File: src/rtl/tdc_burst_sequencer.sv
// tdc_burst_sequencer: runs a burst of N TDC conversions per request and
// accumulates the returned codes. The host divides the sum by N to get the
// average. A per-conversion timeout and an abort input keep a stuck TDC
// from hanging the measurement path. All outputs are registered.
module tdc_burst_sequencer #(
  parameter int CNT_W   = 8,
  parameter int BURST_W = 4,
  parameter int CLR_CYC = 2,
  parameter int TIMEOUT = 64
) (
  input  logic                     clk,
  input  logic                     rst,
  input  logic                     req,
  input  logic [BURST_W-1:0]       burst_len,
  input  logic                     abort,
  output logic                     tdc_clear,
  output logic                     tdc_start,
  input  logic                     tdc_ready,
  input  logic [CNT_W-1:0]         tdc_code,
  output logic                     busy,
  output logic [CNT_W+BURST_W-1:0] sum,
  output logic                     sum_valid,
  output logic [BURST_W-1:0]       n_done,
  output logic                     timeout_err
);

  localparam int SUM_W = CNT_W + BURST_W;
  localparam int TMR_W = (TIMEOUT > 2) ? $clog2(TIMEOUT) : 1;
  localparam int CLR_W = (CLR_CYC > 1) ? $clog2(CLR_CYC + 1) : 1;

  localparam logic [TMR_W-1:0]   TMR_LAST = TMR_W'(TIMEOUT - 1);
  localparam logic [TMR_W-1:0]   TMR_ONE  = TMR_W'(1);
  localparam logic [CLR_W-1:0]   CLR_LAST = CLR_W'(CLR_CYC - 1);
  localparam logic [CLR_W-1:0]   CLR_ONE  = CLR_W'(1);
  localparam logic [BURST_W-1:0] N_ONE    = BURST_W'(1);

  typedef enum logic [2:0] {
    S_IDLE,
    S_CLEAR,
    S_START,
    S_WAIT,
    S_DONE,
    S_ERR
  } state_t;

  state_t             r_state;
  logic [BURST_W-1:0] r_len;
  logic [CLR_W-1:0]   r_clr_cnt;
  logic [TMR_W-1:0]   r_timer;
  logic               r_tdc_clear;
  logic               r_tdc_start;
  logic               r_busy;
  logic [SUM_W-1:0]   r_sum;
  logic               r_sum_valid;
  logic [BURST_W-1:0] r_n_done;
  logic               r_timeout_err;

  logic [BURST_W-1:0] w_n_next;
  logic [SUM_W-1:0]   w_sum_next;

  assign w_n_next   = r_n_done + N_ONE;
  assign w_sum_next = r_sum + {{BURST_W{1'b0}}, tdc_code};

  assign tdc_clear   = r_tdc_clear;
  assign tdc_start   = r_tdc_start;
  assign busy        = r_busy;
  assign sum         = r_sum;
  assign sum_valid   = r_sum_valid;
  assign n_done      = r_n_done;
  assign timeout_err = r_timeout_err;

  // Burst sequencing FSM; every output is produced as a registered value.
  always_ff @(posedge clk or negedge rst) begin
    if (!rst) begin
      r_state       <= S_IDLE;
      r_len         <= '0;
      r_clr_cnt     <= '0;
      r_timer       <= '0;
      r_tdc_clear   <= 1'b0;
      r_tdc_start   <= 1'b0;
      r_busy        <= 1'b0;
      r_sum         <= '0;
      r_sum_valid   <= 1'b0;
      r_n_done      <= '0;
      r_timeout_err <= 1'b0;
    end else begin
      // single-cycle pulses fall back to 0 unless a state re-asserts them
      r_tdc_start <= 1'b0;
      r_sum_valid <= 1'b0;
      if (abort && (r_state != S_IDLE)) begin
        // abort overrides ready and timeout; results and error flag are kept
        r_state     <= S_IDLE;
        r_tdc_clear <= 1'b0;
        r_busy      <= 1'b0;
      end else begin
        case (r_state)
          S_IDLE: begin
            if (req && (burst_len != '0)) begin
              r_len         <= burst_len;
              r_sum         <= '0;
              r_n_done      <= '0;
              r_timeout_err <= 1'b0;
              r_clr_cnt     <= '0;
              r_tdc_clear   <= 1'b1;
              r_busy        <= 1'b1;
              r_state       <= S_CLEAR;
            end
          end
          S_CLEAR: begin
            if (r_clr_cnt == CLR_LAST) begin
              r_tdc_clear <= 1'b0;
              r_tdc_start <= 1'b1;
              r_state     <= S_START;
            end else begin
              r_clr_cnt <= r_clr_cnt + CLR_ONE;
            end
          end
          S_START: begin
            r_timer <= '0;
            r_state <= S_WAIT;
          end
          S_WAIT: begin
            if (tdc_ready) begin
              // ready wins over a coincident timeout
              r_sum    <= w_sum_next;
              r_n_done <= w_n_next;
              if (w_n_next == r_len) begin
                r_sum_valid <= 1'b1;
                r_state     <= S_DONE;
              end else begin
                r_clr_cnt   <= '0;
                r_tdc_clear <= 1'b1;
                r_state     <= S_CLEAR;
              end
            end else if (r_timer == TMR_LAST) begin
              r_timeout_err <= 1'b1;
              r_tdc_clear   <= 1'b1;
              r_state       <= S_ERR;
            end else begin
              r_timer <= r_timer + TMR_ONE;
            end
          end
          S_DONE: begin
            r_busy  <= 1'b0;
            r_state <= S_IDLE;
          end
          S_ERR: begin
            r_tdc_clear <= 1'b0;
            r_busy      <= 1'b0;
            r_state     <= S_IDLE;
          end
          default: begin
            r_tdc_clear <= 1'b0;
            r_busy      <= 1'b0;
            r_state     <= S_IDLE;
          end
        endcase
      end
    end
  end

endmodule

File: config.mk
export PLATFORM = ihp-sg13g2
export DESIGN_NAME = tdc_burst_sequencer
export DESIGN_NICKNAME = d
export VERILOG_FILES = /design/src/rtl/tdc_burst_sequencer.sv
export SDC_FILE = /design/constraint.sdc
export NUM_CORES = 1
export LEC_CHECK = 0
export ABC_AREA = 1
export BUFFER_PORTS_ARGS = -buffer_cell sg13g2_buf_2
export CAP_MARGIN = 10
export CORE_AREA = 18 18 95 117
export CTS_BUF_LIST = sg13g2_buf_4
export CTS_CLUSTER_DIAMETER = 30
export CTS_CLUSTER_SIZE = 8
export DETAILED_ROUTE_END_ITERATION = 8
export DIE_AREA = 0 0 113 135
export GPL_TIMING_DRIVEN = 1
export PLACE_DENSITY = 0.73
export SETUP_SLACK_MARGIN = 0.4
export SYNTH_ARGS = -nofsm -noshare
export SYNTH_HDL_FRONTEND = slang
export SYNTH_SLANG_ARGS = --single-unit
File: constraint.sdc
create_clock -name clk -period 1.7 [get_ports clk]
set_input_delay 0.17 -clock clk [delete_from_list [all_inputs] [get_ports clk]]
set_output_delay 0.17 -clock clk [all_outputs]
set_load 0.1 [all_outputs]
### Word-level counts from Yosys, hierarchy flattened

Index checks and enable logic that the tools add are counted.

| operators by class | value |
|---|---|
| bitwise logic cells | 1 |
| add/sub/neg operators | 4 |
| reductions and logical operators | 18 |
| equality and inequality tests | 20 |
| multiplexer cells | 40 |

Operators with widths:

| operator | number |
|---|---|
| two-way mux 12 bit | 2 |
| case mux 12 bit (2 select lines) | 1 |
| two-way mux 3 bit | 6 |
| two-way mux 1 bit | 16 |
| != test 2 bit (second input constant) | 7 |
| adder 12 x 8 -> 12 bit | 1 |
| two-way mux 6 bit | 2 |
| case mux 3 bit (4 select lines) | 1 |
| case mux 6 bit (2 select lines) | 1 |
| AND reduction 5 bit | 2 |
| two-way mux 2 bit | 4 |
| two-way mux 4 bit | 2 |
| != test 4 bit (second input constant) | 2 |
| case mux 4 bit (2 select lines) | 1 |
| AND reduction 4 bit | 2 |
| adder 6 x 1 -> 6 bit (second input constant) | 1 |
| == test 3 x 2 -> 1 bit (second input constant) | 2 |
| == test 6 bit (second input constant) | 1 |
| != test 3 bit (second input constant) | 2 |
| case mux 2 bit (3 select lines) | 1 |
| AND reduction 3 bit | 2 |
| AND reduction 6 bit | 1 |
| nonzero test 3 bit | 2 |
| adder 4 x 1 -> 4 bit (second input constant) | 1 |
| other kinds (16) | 20 |

| word-level totals | value |
|---|---|
| word-level logic and storage cells | 94 |
| register bits after elaboration | 36 |
| output and inout bits | 21 |
| input bits | 17 |

### Depth between registers and ports, before layout

Gate-level depths: netlist of run 1.

| depth | value |
|---|---|
| word-level depth | 6 |
| gate-level depth with buffers | 18 |

### Worst setup path after synthesis of run 1

Ideal clock, no wire load.

| timing | value |
|---|---|
| path type | register to register |
| start point | register r_sum[0] (netlist: sum[0]) |
| end point | register r_sum[10] (netlist: sum[10]) |
| path buffers | 0 |
| stages on the path, launching flop included | 19 |
| setup slack | -0.056 ns |
| data arrival time | 1.634 ns |
| cells stage by stage | dfrbpq_1 nand2_2 o21ai_1 nand2_2 nand2_2 nand2_2 nand2_2 nand2_2 nand2_2 nand2_2 nand2_2 nand3_1 nand2_1 nand2_2 nor2b_2 inv_1 nor2b_2 nor2_1 nor2_2 |

| on the way | value |
|---|---|
| cells in the longest elaborated chain, start to end | 3 |

Ends and longest elaborated chain:

| item | RTL line | source |
|---|---|---|
| start: declaration | 53 | `logic [SUM_W-1:0] r_sum;` |
| start signal: assignment | 125 | `r_sum <= w_sum_next;` |
| adder 12 x 8 -> 12 bit | 62 | `assign w_sum_next = r_sum + {{BURST_W{1'b0}}, tdc_code};` |
| two-way mux 12 bit | 123 | `if (tdc_ready) begin` |
| case mux 12 bit (2 select lines) | 96 | `case (r_state)` |

No other way between the ends. The select of a mux whose other input is x is not followed.
A chain may end at the register's enable or synchronous reset.

### Worst setup path after layout of run 1

| timing | value |
|---|---|
| start point | register r_sum[1] (netlist: sum[1]) |
| end point | register r_sum[3] (netlist: sum[3]) |

The elaborated chain is that of the path after synthesis.

==> results of run 1 <==
[per-layer routing]
layer / GRT usage / vias to the layer above / part of all wire
Metal1: - / 1134 / -
Metal2: 0.211 / 1009 / 0.53
Metal3: 0.0961 / 162 / 0.34
Metal4: 0.00567 / 3 / 0.13
Metal5: 0 / - / 0.0015
[flip-flops by register name (all words and copies together), names as in the netlist]
signal,cells
sum,12
r_timer,6
n_done,4
r_len,4
r_state,3
r_clr_cnt,2
busy,1
sum_valid,1
tdc_clear,1
tdc_start,1
timeout_err,1
[where the power goes]
| group | internal, mW | switching (mW) |
|---|---|---|
| Clock | 0.204 | 0.205 |
| Combinational | 0.674 | 1.30 |
| Sequential | 1.54 | 0.139 |
| Total | 2.42 | 1.65 |
[kinds of logic (layout without fill, tap and decap cells)]
| group | Yosys count | in the layout | synth area share |
|---|---|---|---|
| AND/OR/NAND/NOR | 109 | 109 | 0.262 |
| flip-flops | 36 | 36 | 0.491 |
| AO/OA/AOI/OAI | 53 | 53 | 0.136 |
| buffers and inverters | 43 | 192 | 0.0666 |
| XOR/XNOR | 11 | 11 | 0.0444 |
[final cells by class]
class,count,share of cell area
clock buffer,9,0.0263
inverter,40,0.0468
sequential,36,0.359
timing repair buffer,137,0.222
multi-input combinational,173,0.339
clock inverter,6,0.00658
[worst reg2reg max path, stage by stage (launching register included)]
cell      delay [ns]
dfrbpq_2        0.20
nor2_2          0.08
o21ai_1         0.11
nand2_2         0.06
nand2_2         0.06
nand2_2         0.05
buf_1           0.07
buf_1           0.07
buf_1           0.08
buf_1           0.08
buf_1           0.08
buf_1           0.07
buf_1           0.07
buf_1           0.07
buf_1           0.07
buf_1           0.08
buf_1           0.07
buf_1           0.07
nand2_1         0.07
o21ai_1         0.09
[metrics by stage]
stage	utilization	TNS [ns]	setup slack (ns)
global placement	0.558	0	0.226
CTS	0.654	0	0.304
finish	0.688	-0.0186	-0.0186
floorplan	-	0	0.133
detailed placement	0.558	0	0.168
global route	0.688	-0.0910	-0.0750
[final timing paths]
path	depth (start not counted)	to	slack, ns
worst min-delay path	2	r_state[2]	0.12
worst min register to register	2	r_clr_cnt[1]	0.30
max in group asynchronous	2	r_timer[3]	1.19
worst max-delay path	19	sum[3]	-0.02
min in group asynchronous	1	r_clr_cnt[1]	0.18
worst max register to register	19	sum[3]	-0.02
[repair_timing]
item	4_1_cts	5_1_grt
setup buffers	67	19
endpoints found under the setup margin	23	24
hold endpoints to repair	0	0
resized for setup	15	29
pin swaps	9	13
[layout by cell type, fill, tap and decap left out, types with 5 or more instances in the layout]
master    count
xor2_1        6
nand2_2      17
dfrbpq_2     10
buf_1        89
o21ai_1      24
nand3_1      10
buf_4        10
buf_2        46
nor2_1       18
dfrbpq_1     26
nor2_2       10
a21oi_1      23
inv_1        38
xnor2_1       5
inv_2         8
nand2_1      28
==> impl_metrics.yaml, run 1 <==
status:
  outcome: "finished with violations"
  violations: "setup timing"
floorplan:
  std_cell_rows: 25
  die_w_um: 113
  die_h_um: 135
  core_um2: 7210
  start_util: 0.498
  tap-cell-count: 0
  dieArea_um2: 15300
  io-pin-count: 38
cts:
  cts_root_buffer: "buf_4"
  cts-hold-fix-buffers: 0
  htree_levels: 3
  clockBufferDepth: 2
  clock_sinks: 36
  cts_tree: "built"
  path_clk_slew_ns: 0.04
  clock_latency_ns: 0.23
  numCtsBuffers: 9
critical_path:
  critPathSlowestCell: "dfrbpq_2"
  regToRegStartpoint: "sum[1]"
  path_class: "flop to flop"
  path_cells: "nor2_2, o21ai_1, nand2_2, nand2_2, nand2_2, buf_1, buf_1, buf_1, buf_1, buf_1, buf_1, buf_1, buf_1, buf_1, buf_1, buf_1, buf_1, nand2_1, o21ai_1"
  cp-startpoint: "sum[1]"
  worstPathRequired_ns: 1.80
  critPathMaxFanout: 3
  crit_top_cell: "buf_1"
  cp-end-kind: "flop"
  arrival_ns: 1.82
  cp_top_family: "buffers and inverters"
  max_stage_delay_ns: 0.20
  worst_setup_path_start_kind: "flop"
  critPathBufInv: 12
sta:
  holdWs_ns: 0.117
  worst_pin_slew_ns: 0.253
  min_period_ns: 1.72
  setup_violations: 1
  fin_skew_ns: 0.00757
  drv_fanout: 0
  rsz0062_at_grt: "true"
  hold_viol_final: 0
  post-route-period-util: 1.01
  final_max_slew_viol_count: 0
  clock.fmax_ghz: 0.582
  slew_headroom: 0.899
  worst_slack_ns: -0.0186
final_layout:
  n_antenna_cell: 0
  fill_cells: 338
  regArea_um2: 1780
  final_area_um2: 4960
  fin_nets: 414
  stdcell_count: 401
  syn2layout_area_growth_pct: 38.1
  drive_gt1_frac: 0.282
  multi_input_area_um2: 1680
detailed_routing:
  ant_nets: 0
  wl_metal4_um: 1140
  drc_errors: 0
  drt_iter0_markers: 176
  first_pass_iters: 4
  wirelength_um: 8800
  routed_via_density: 5.76
  vias: 2308
  wire_per_inst_um: 21.9
  wl_metal3_um: 2960
  wl_metal2_um: 4690
synthesis:
  ys.flop_type: "dfrbpq_1"
  netlist_instances: 252
  synth_top_cell_area_share: 0.491
  yosys_warnings: 1
  yosys.area.top_type: "dfrbpq_1"
  yosysSeqAreaShare: 0.491
  synth_nets: 269
  synth_seq_cells: 36
  ys_top_cells_by_area: "dfrbpq_1 (49%), nand2_1 (6.9%), a21oi_1 (6.6%), inv_1 (6.1%), o21ai_1 (6.1%)"
  synth_cell_types: 25
  netlist_top_cells_count: "inv_1 (40), dfrbpq_1 (36), nand2_1 (34)"
  syn_avg_cell_area_um2: 14.3
  synth_area_um2: 3590
  synth_most_common_cell: "inv_1"
power:
  p_total_mw: 4.07
  p_leak_nw: 174
  ir_drop_uv: 5130
  powerDensity_nw_per_um2: 819
min_path:
  min_from: "tdc_ready"
  hold_path_class: "primary input to flop"
job:
  cap_violations: 0
grt:
  grt_use_total: 0.0745
  grt_pass1_wl_um: 12300
  first_global_vias: 1997
  grt_max_degree: 9
  antenna_found_initial: 0
  grt_overflow: 0
placed_design:
  gp_congestion: 0.456
  placed_area_um2: 4020
  portBuffers: 37
  hpwl_um: 5040
  dp_cells: 300
Power figures use the tool's default switching activity.
==> run 2, diff against run 1 <==
--- a/config.mk
+++ b/config.mk
@@ -15,7 +15,7 @@
 export DETAILED_ROUTE_END_ITERATION = 8
 export DIE_AREA = 0 0 113 135
 export GPL_TIMING_DRIVEN = 1
-export PLACE_DENSITY = 0.73
+export PLACE_DENSITY = 0.8
 export SETUP_SLACK_MARGIN = 0.4
 export SYNTH_ARGS = -nofsm -noshare
 export SYNTH_HDL_FRONTEND = slang
==> constraint.sdc (replaced) <==
create_clock -name clk -period 2 [get_ports clk]
set_input_delay 0.2 -clock clk [delete_from_list [all_inputs] [get_ports clk]]
set_output_delay 0.2 -clock clk [all_outputs]
set_load 0.1 [all_outputs]
==> run 2 against run 1 <==
The flow now finishes without violations. Hold slack gained 0.014 ns. Die area unchanged. Sequential cell count did not move. First-iteration DRC count is 46% lower. Power is 26% lower. Design area is 15% lower. Clock power decreased by 14%. Sequential share of layout area increased by 6.0 points. Global-route usage decreased by 1.3 points. Highest routed layer is now Metal4.
==> impl_metrics.yaml, run 2 (synthesis gave the netlist of run 1 again) <==
critical_path:
  max_stage_delay_ns: 0.20
  cp-end-kind: "flop"
  critPathBufInv: 1
  path_depth: 18
  cp_top_family: "simple AND/OR/NAND/NOR gates"
  r2r_setup_slack_ns: 0.51
  worst_setup_path_start_kind: "flop"
  critPathMaxFanout: 4
  arrival_ns: 1.60
  regToRegStartpoint: "sum[0]"
  crit_top_cell: "nand2_2"
  path_cells: "nand2_2, o21ai_1, nand2_2, nand2_2, nand2_2, nand2_2, nand2_2, nand2_2, nand2_2, nand2_2, nand3_1, nand2_1, nand2_2, nor2b_2, inv_2, nor2b_2, nor2_1, nor2_2"
  rr_worst_depth: 18
  critPathSlowestCell: "dfrbpq_2"
  worstPathRequired_ns: 2.11
  rr_endpoint: "sum[10]"
  cp-startpoint: "sum[0]"
  crit_end: "sum[10]"
  path_class: "flop to flop"
floorplan:
  core_um2: 7210
  start_util: 0.498
  io-pin-count: 38
  dieArea_um2: 15300
  tap-cell-count: 0
  std_cell_rows: 25
  die_h_um: 135
  die_w_um: 113
min_path:
  hold_path_class: "primary input to flop"
  min_from: "tdc_ready"
detailed_routing:
  ant_nets: 0
  wirelength_um: 6470
  drc_errors: 0
  wire_per_inst_um: 20.3
  vias: 1800
  routed_via_density: 5.66
  drt_iter0_markers: 95
  first_pass_iters: 4
power:
  swShare: 0.397
  pwr-share-seq: 0.468
  combPwrFrac: 0.416
  p_leak_nw: 202
  ir_drop_uv: 5780
  clkPwrFrac: 0.117
  p_switching_mw: 1.20
  intPower_mw: 1.82
  powerDensity_nw_per_um2: 715
cts:
  htree_levels: 3
  numCtsBuffers: 9
  clock_sinks: 36
  cts_root_buffer: "buf_4"
  clockBufferDepth: 2
  path_clk_slew_ns: 0.04
  clock_latency_ns: 0.23
  cts_tree: "built"
grt:
  grt_max_degree: 9
  grt_use_total: 0.0615
  antenna_found_initial: 0
  grt_pass1_wl_um: 10100
  first_global_vias: 1776
  grt_overflow: 0
sta:
  rsz0062_at_grt: "true"
  setup_violations: 0
  post-route-period-util: 0.744
  worst_pin_slew_ns: 0.265
  drv_fanout: 0
  slew_headroom: 0.894
  min_period_ns: 1.49
  fin_tns_setup_ns: 0
  clock.fmax_ghz: 0.672
  fin_skew_ns: 0.00537
  hold_viol_final: 0
  final_max_slew_viol_count: 0
final_layout:
  syn2layout_area_growth_pct: 17.5
  largest_reg_flops: 12
  fin_nets: 330
  layout_commonest_cell: "inv_1"
  n_antenna_cell: 0
  stdcell_count: 318
  layout_common_cells: "inv_1 (45), buf_2 (37), nand2_1 (34)"
  drive_gt1_frac: 0.230
placed_design:
  gp_congestion: 0.468
  dp_cells: 295
  portBuffers: 37
  hpwl_um: 5080
job:
  cap_violations: 0
status:
  outcome: "finished clean"
==> run 2: cell count changes in the layout (fill, tap and decap cells not counted), moves of 7 or more <==
cell	previous run	this run
buf_1	89	16
buf_2	46	37
nor2_1	18	25
nor2_2	10	3
inv_1	38	45
==> run 2: final cells by class <==
class                   instances  area, um2
clock inverters                 7       38.1
fillers                       423       2990
flip-flops and latches         36       1770
clock buffers                   9        131
multi-input cells             173       1610
repair buffers                 53        452
inverters                      40        221
==> run 2: worst min path at each step <==
| stage | slack (ns) | depth (start not counted) | to |
|---|---|---|---|
| final | 0.13 | 2 | r_state[2] |
| after global routing | 0.12 | 2 | r_state[2] |
| after global placement | 0.27 | 2 | r_timer[4] |
| after detailed placement | 0.28 | 2 | r_timer[4] |
| after floorplan | 0.26 | 2 | r_timer[4] |
| after CTS | 0.13 | 2 | r_state[2] |
==> run 2: timing repair <==
| action | 4_1_cts | 5_1_grt |
|---|---|---|
| hold buffers | 0 | 0 |
| gates resized for setup | 0 | 5 |
| setup buffers | 0 | 7 |
| endpoints found under the setup margin | 0 | 9 |
==> run 2: per-layer routing <==
layer   track usage  vias to the layer above  routed length, um
Metal2        0.158                      792               3530
Metal1            -                      963                  -
Metal5            0                        -                  0
Metal3       0.0939                       45               2710
Metal4      0.00220                        0                223
==> run 2: through the flow <==
stage	setup WS [ns]	total power, mW	hold slack (ns)	area (um2)	utilization
after CTS	0.467	3.01	0.128	4150	0.575
after floorplan	0.422	2.38	0.262	3600	-
after global placement	0.426	2.63	0.271	3980	0.552
final	0.512	3.02	0.130	4220	0.585
after detailed placement	0.436	2.65	0.284	3980	0.552
after global routing	0.345	3.19	0.122	4220	0.585
==> run 2: power by group through the flow <==
stage               combinational, mW  sequential [mW]  clock (mW)
floorplan                       0.539             1.84           0
global placement                 1.21             1.42           0
detailed placement               1.23             1.43           0
CTS                              1.23             1.41       0.361
global route                     1.36             1.43       0.394
finish                           1.26             1.41       0.352
==> run 3, diff against run 2 <==
--- a/config.mk
+++ b/config.mk
@@ -5,17 +5,17 @@
 export SDC_FILE = /design/constraint.sdc
 export NUM_CORES = 1
 export LEC_CHECK = 0
-export ABC_AREA = 1
+export ABC_AREA = 0
 export BUFFER_PORTS_ARGS = -buffer_cell sg13g2_buf_2
 export CAP_MARGIN = 10
-export CORE_AREA = 18 18 95 117
+export CORE_AREA = 18 18 98 120
 export CTS_BUF_LIST = sg13g2_buf_4
 export CTS_CLUSTER_DIAMETER = 30
 export CTS_CLUSTER_SIZE = 8
 export DETAILED_ROUTE_END_ITERATION = 8
-export DIE_AREA = 0 0 113 135
+export DIE_AREA = 0 0 116 138
 export GPL_TIMING_DRIVEN = 1
-export PLACE_DENSITY = 0.8
+export PLACE_DENSITY = 0.82
 export SETUP_SLACK_MARGIN = 0.4
 export SYNTH_ARGS = -nofsm -noshare
 export SYNTH_HDL_FRONTEND = slang
==> constraint.sdc (replaced) <==
create_clock -name clk -period 1.3 [get_ports clk]
set_input_delay 0.13 -clock clk [delete_from_list [all_inputs] [get_ports clk]]
set_output_delay 0.13 -clock clk [all_outputs]
set_load 0.1 [all_outputs]
==> run 3 against run 2 <==
The run now ends with setup timing unresolved. Critical endpoint is now sum[11]. Critical path depth decreased by 11. Via count rose by 23%. Core utilization rose by 9.2 points. Design area is 26% higher. Sequential cell count did not move.
==> impl_metrics.yaml, run 3 <==
placed_design:
  gp_congestion: 0.511
  placed_area_um2: 4470
  portBuffers: 37
  dp_slack_ns: -0.0468
  hpwl_um: 5730
synthesis:
  yosys.area.top_type: "dfrbpq_1"
  synth_cell_types: 29
  netlist_instances: 248
  netlist_top_cells_count: "dfrbpq_1 (36), o21ai_1 (31), nand2_1 (28)"
  synth_top_cell_area_share: 0.459
  synth_nets: 265
  synth_area_um2: 3840
  ys_top_cells_by_area: "dfrbpq_1 (46%), o21ai_1 (7.3%), nand2_1 (5.3%), mux2_1 (4.7%), nor2_1 (3.8%)"
  yosys_warnings: 1
  synth_most_common_cell: "dfrbpq_1"
  ys.flop_type: "dfrbpq_1"
  synth_seq_cells: 36
  yosysSeqAreaShare: 0.459
  syn_avg_cell_area_um2: 15.5
grt:
  grt_use_total: 0.0718
  grt_max_degree: 9
  grt_overflow: 0
  antenna_found_initial: 0
  grt_pass1_wl_um: 13000
  first_global_vias: 2051
job:
  cap_violations: 0
power:
  ir_drop_uv: 6110
  p_leak_nw: 195
  p_total_mw: 4.24
  powerDensity_nw_per_um2: 800
status:
  violations: "setup timing"
  outcome: "finished with violations"
floorplan:
  tap-cell-count: 0
  io-pin-count: 38
  core_um2: 7830
  die_w_um: 116
  std_cell_rows: 26
  die_h_um: 138
  start_util: 0.491
  dieArea_um2: 16000
sta:
  worst_pin_slew_ns: 0.245
  min_period_ns: 1.36
  clock.fmax_ghz: 0.736
  slew_headroom: 0.902
  hold_viol_final: 0
  fin_skew_ns: 0.0105
  drv_fanout: 0
  worst_slack_ns: -0.0582
  rsz0062_at_grt: "true"
  final_max_slew_viol_count: 0
  post-route-period-util: 1.04
  setup_violations: 5
detailed_routing:
  wl_metal2_um: 4770
  wl_metal4_um: 493
  vias: 2207
  drt_iter0_markers: 165
  wire_per_inst_um: 22.7
  drc_errors: 0
  routed_via_density: 5.89
  first_pass_iters: 4
  wl_metal3_um: 3230
  ant_nets: 0
  wirelength_um: 8500
cts:
  cts_root_buffer: "buf_4"
  cts-hold-fix-buffers: 0
  clock_latency_ns: 0.23
  htree_levels: 3
  cts_tree: "built"
  path_clk_slew_ns: 0.05
  numCtsBuffers: 9
  clock_sinks: 36
  clockBufferDepth: 2
final_layout:
  drive_gt1_frac: 0.323
  fill_cells: 394
  largest_reg_flops: 12
  n_antenna_cell: 0
  layout_commonest_cell: "buf_1"
  fin_nets: 387
  final_area_um2: 5310
  final_util: 0.678
  layout_common_cells: "buf_1 (53), buf_2 (49), o21ai_1 (31)"
  syn2layout_area_growth_pct: 38.2
critical_path:
  worst_setup_path_start_kind: "flop"
  arrival_ns: 1.48
  cp-end-kind: "flop"
  path_class: "flop to flop"
  worstPathRequired_ns: 1.42
  critPathMaxFanout: 4
min_path:
  hold_path_class: "primary input to flop"
==> run 3: timing repair <==
| item | in CTS | in global routing |
|---|---|---|
| setup buffers | 30 | 11 |
| setup endpoints to repair | 36 | 41 |
| pin swaps | 31 | 23 |
| gates resized for setup | 44 | 24 |
==> run 3: logic make-up after synthesis <==
| group | synth area share |
|---|---|
| xor gates and xnor gates | 0.0491 |
| and+or+nand+nor | 0.270 |
| buffers and inverters | 0.0321 |
| AOI/OAI and AO/OA | 0.142 |
| DFF | 0.459 |
| muxes | 0.0472 |
==> run 3: report_power, final <==
group	internal, mW	switching (mW)
Clock	0.270	0.281
Combinational	0.841	0.908
Sequential	1.83	0.119
Total	2.94	1.31
==> run 3: path summary, 6_finish.rpt <==
| kind | depth (start not counted) | startpoint | slack [ns] | end |
|---|---|---|---|---|
| max | 7 | sum[1] | -0.06 | sum[11] |
| min reg2reg | 1 | r_clr_cnt[1] | 0.30 | tdc_start |
| max reg2reg | 7 | sum[1] | -0.06 | sum[11] |
| min | 3 | tdc_code[0] | 0.09 | sum[0] |
| min in group asynchronous | 1 | rst | 0.12 | r_timer[3] |
| max in group asynchronous | 3 | rst | 0.73 | sum[10] |
==> run 3: layout make-up <==
type	count	area, um2	area share
multi-input combinational	196	2080	0.391
sequential	36	1790	0.338
timing repair buffer	118	1220	0.229
clock buffer	9	131	0.0246
inverter	9	49.0	0.00923
clock inverter	7	38.1	0.00718
==> run 3: layer usage <==
metal | up-vias | GRT usage | part of all wire
Metal1 | 1138 | - | -
Metal2 | 985 | 0.206 | 0.56
Metal3 | 84 | 0.0946 | 0.38
Metal4 | 0 | 0.00147 | 0.058
Metal5 | - | 0 | 0
==> run 3: metrics by stage <==
stage | cells | TNS, ns | hold WS [ns]
after floorplan | 248 | -0.447 | 0.191
after global placement | 318 | 0 | 0.282
after detailed placement | 318 | -0.0942 | 0.278
after CTS | 364 | -0.123 | 0.0809
after global routing | 375 | -0.577 | 0.0681
final | 375 | -0.204 | 0.0884
==> run 3: worst max-delay path, cell delays in order, from the launching register on <==
cell and delay (ns):
dfrbpq_2 0.21, a22oi_1 0.09, or4_1 0.20, nand4_1 0.06, a22oi_1 0.11, o21ai_1 0.23, nand4_1 0.16, mux2_1 0.17
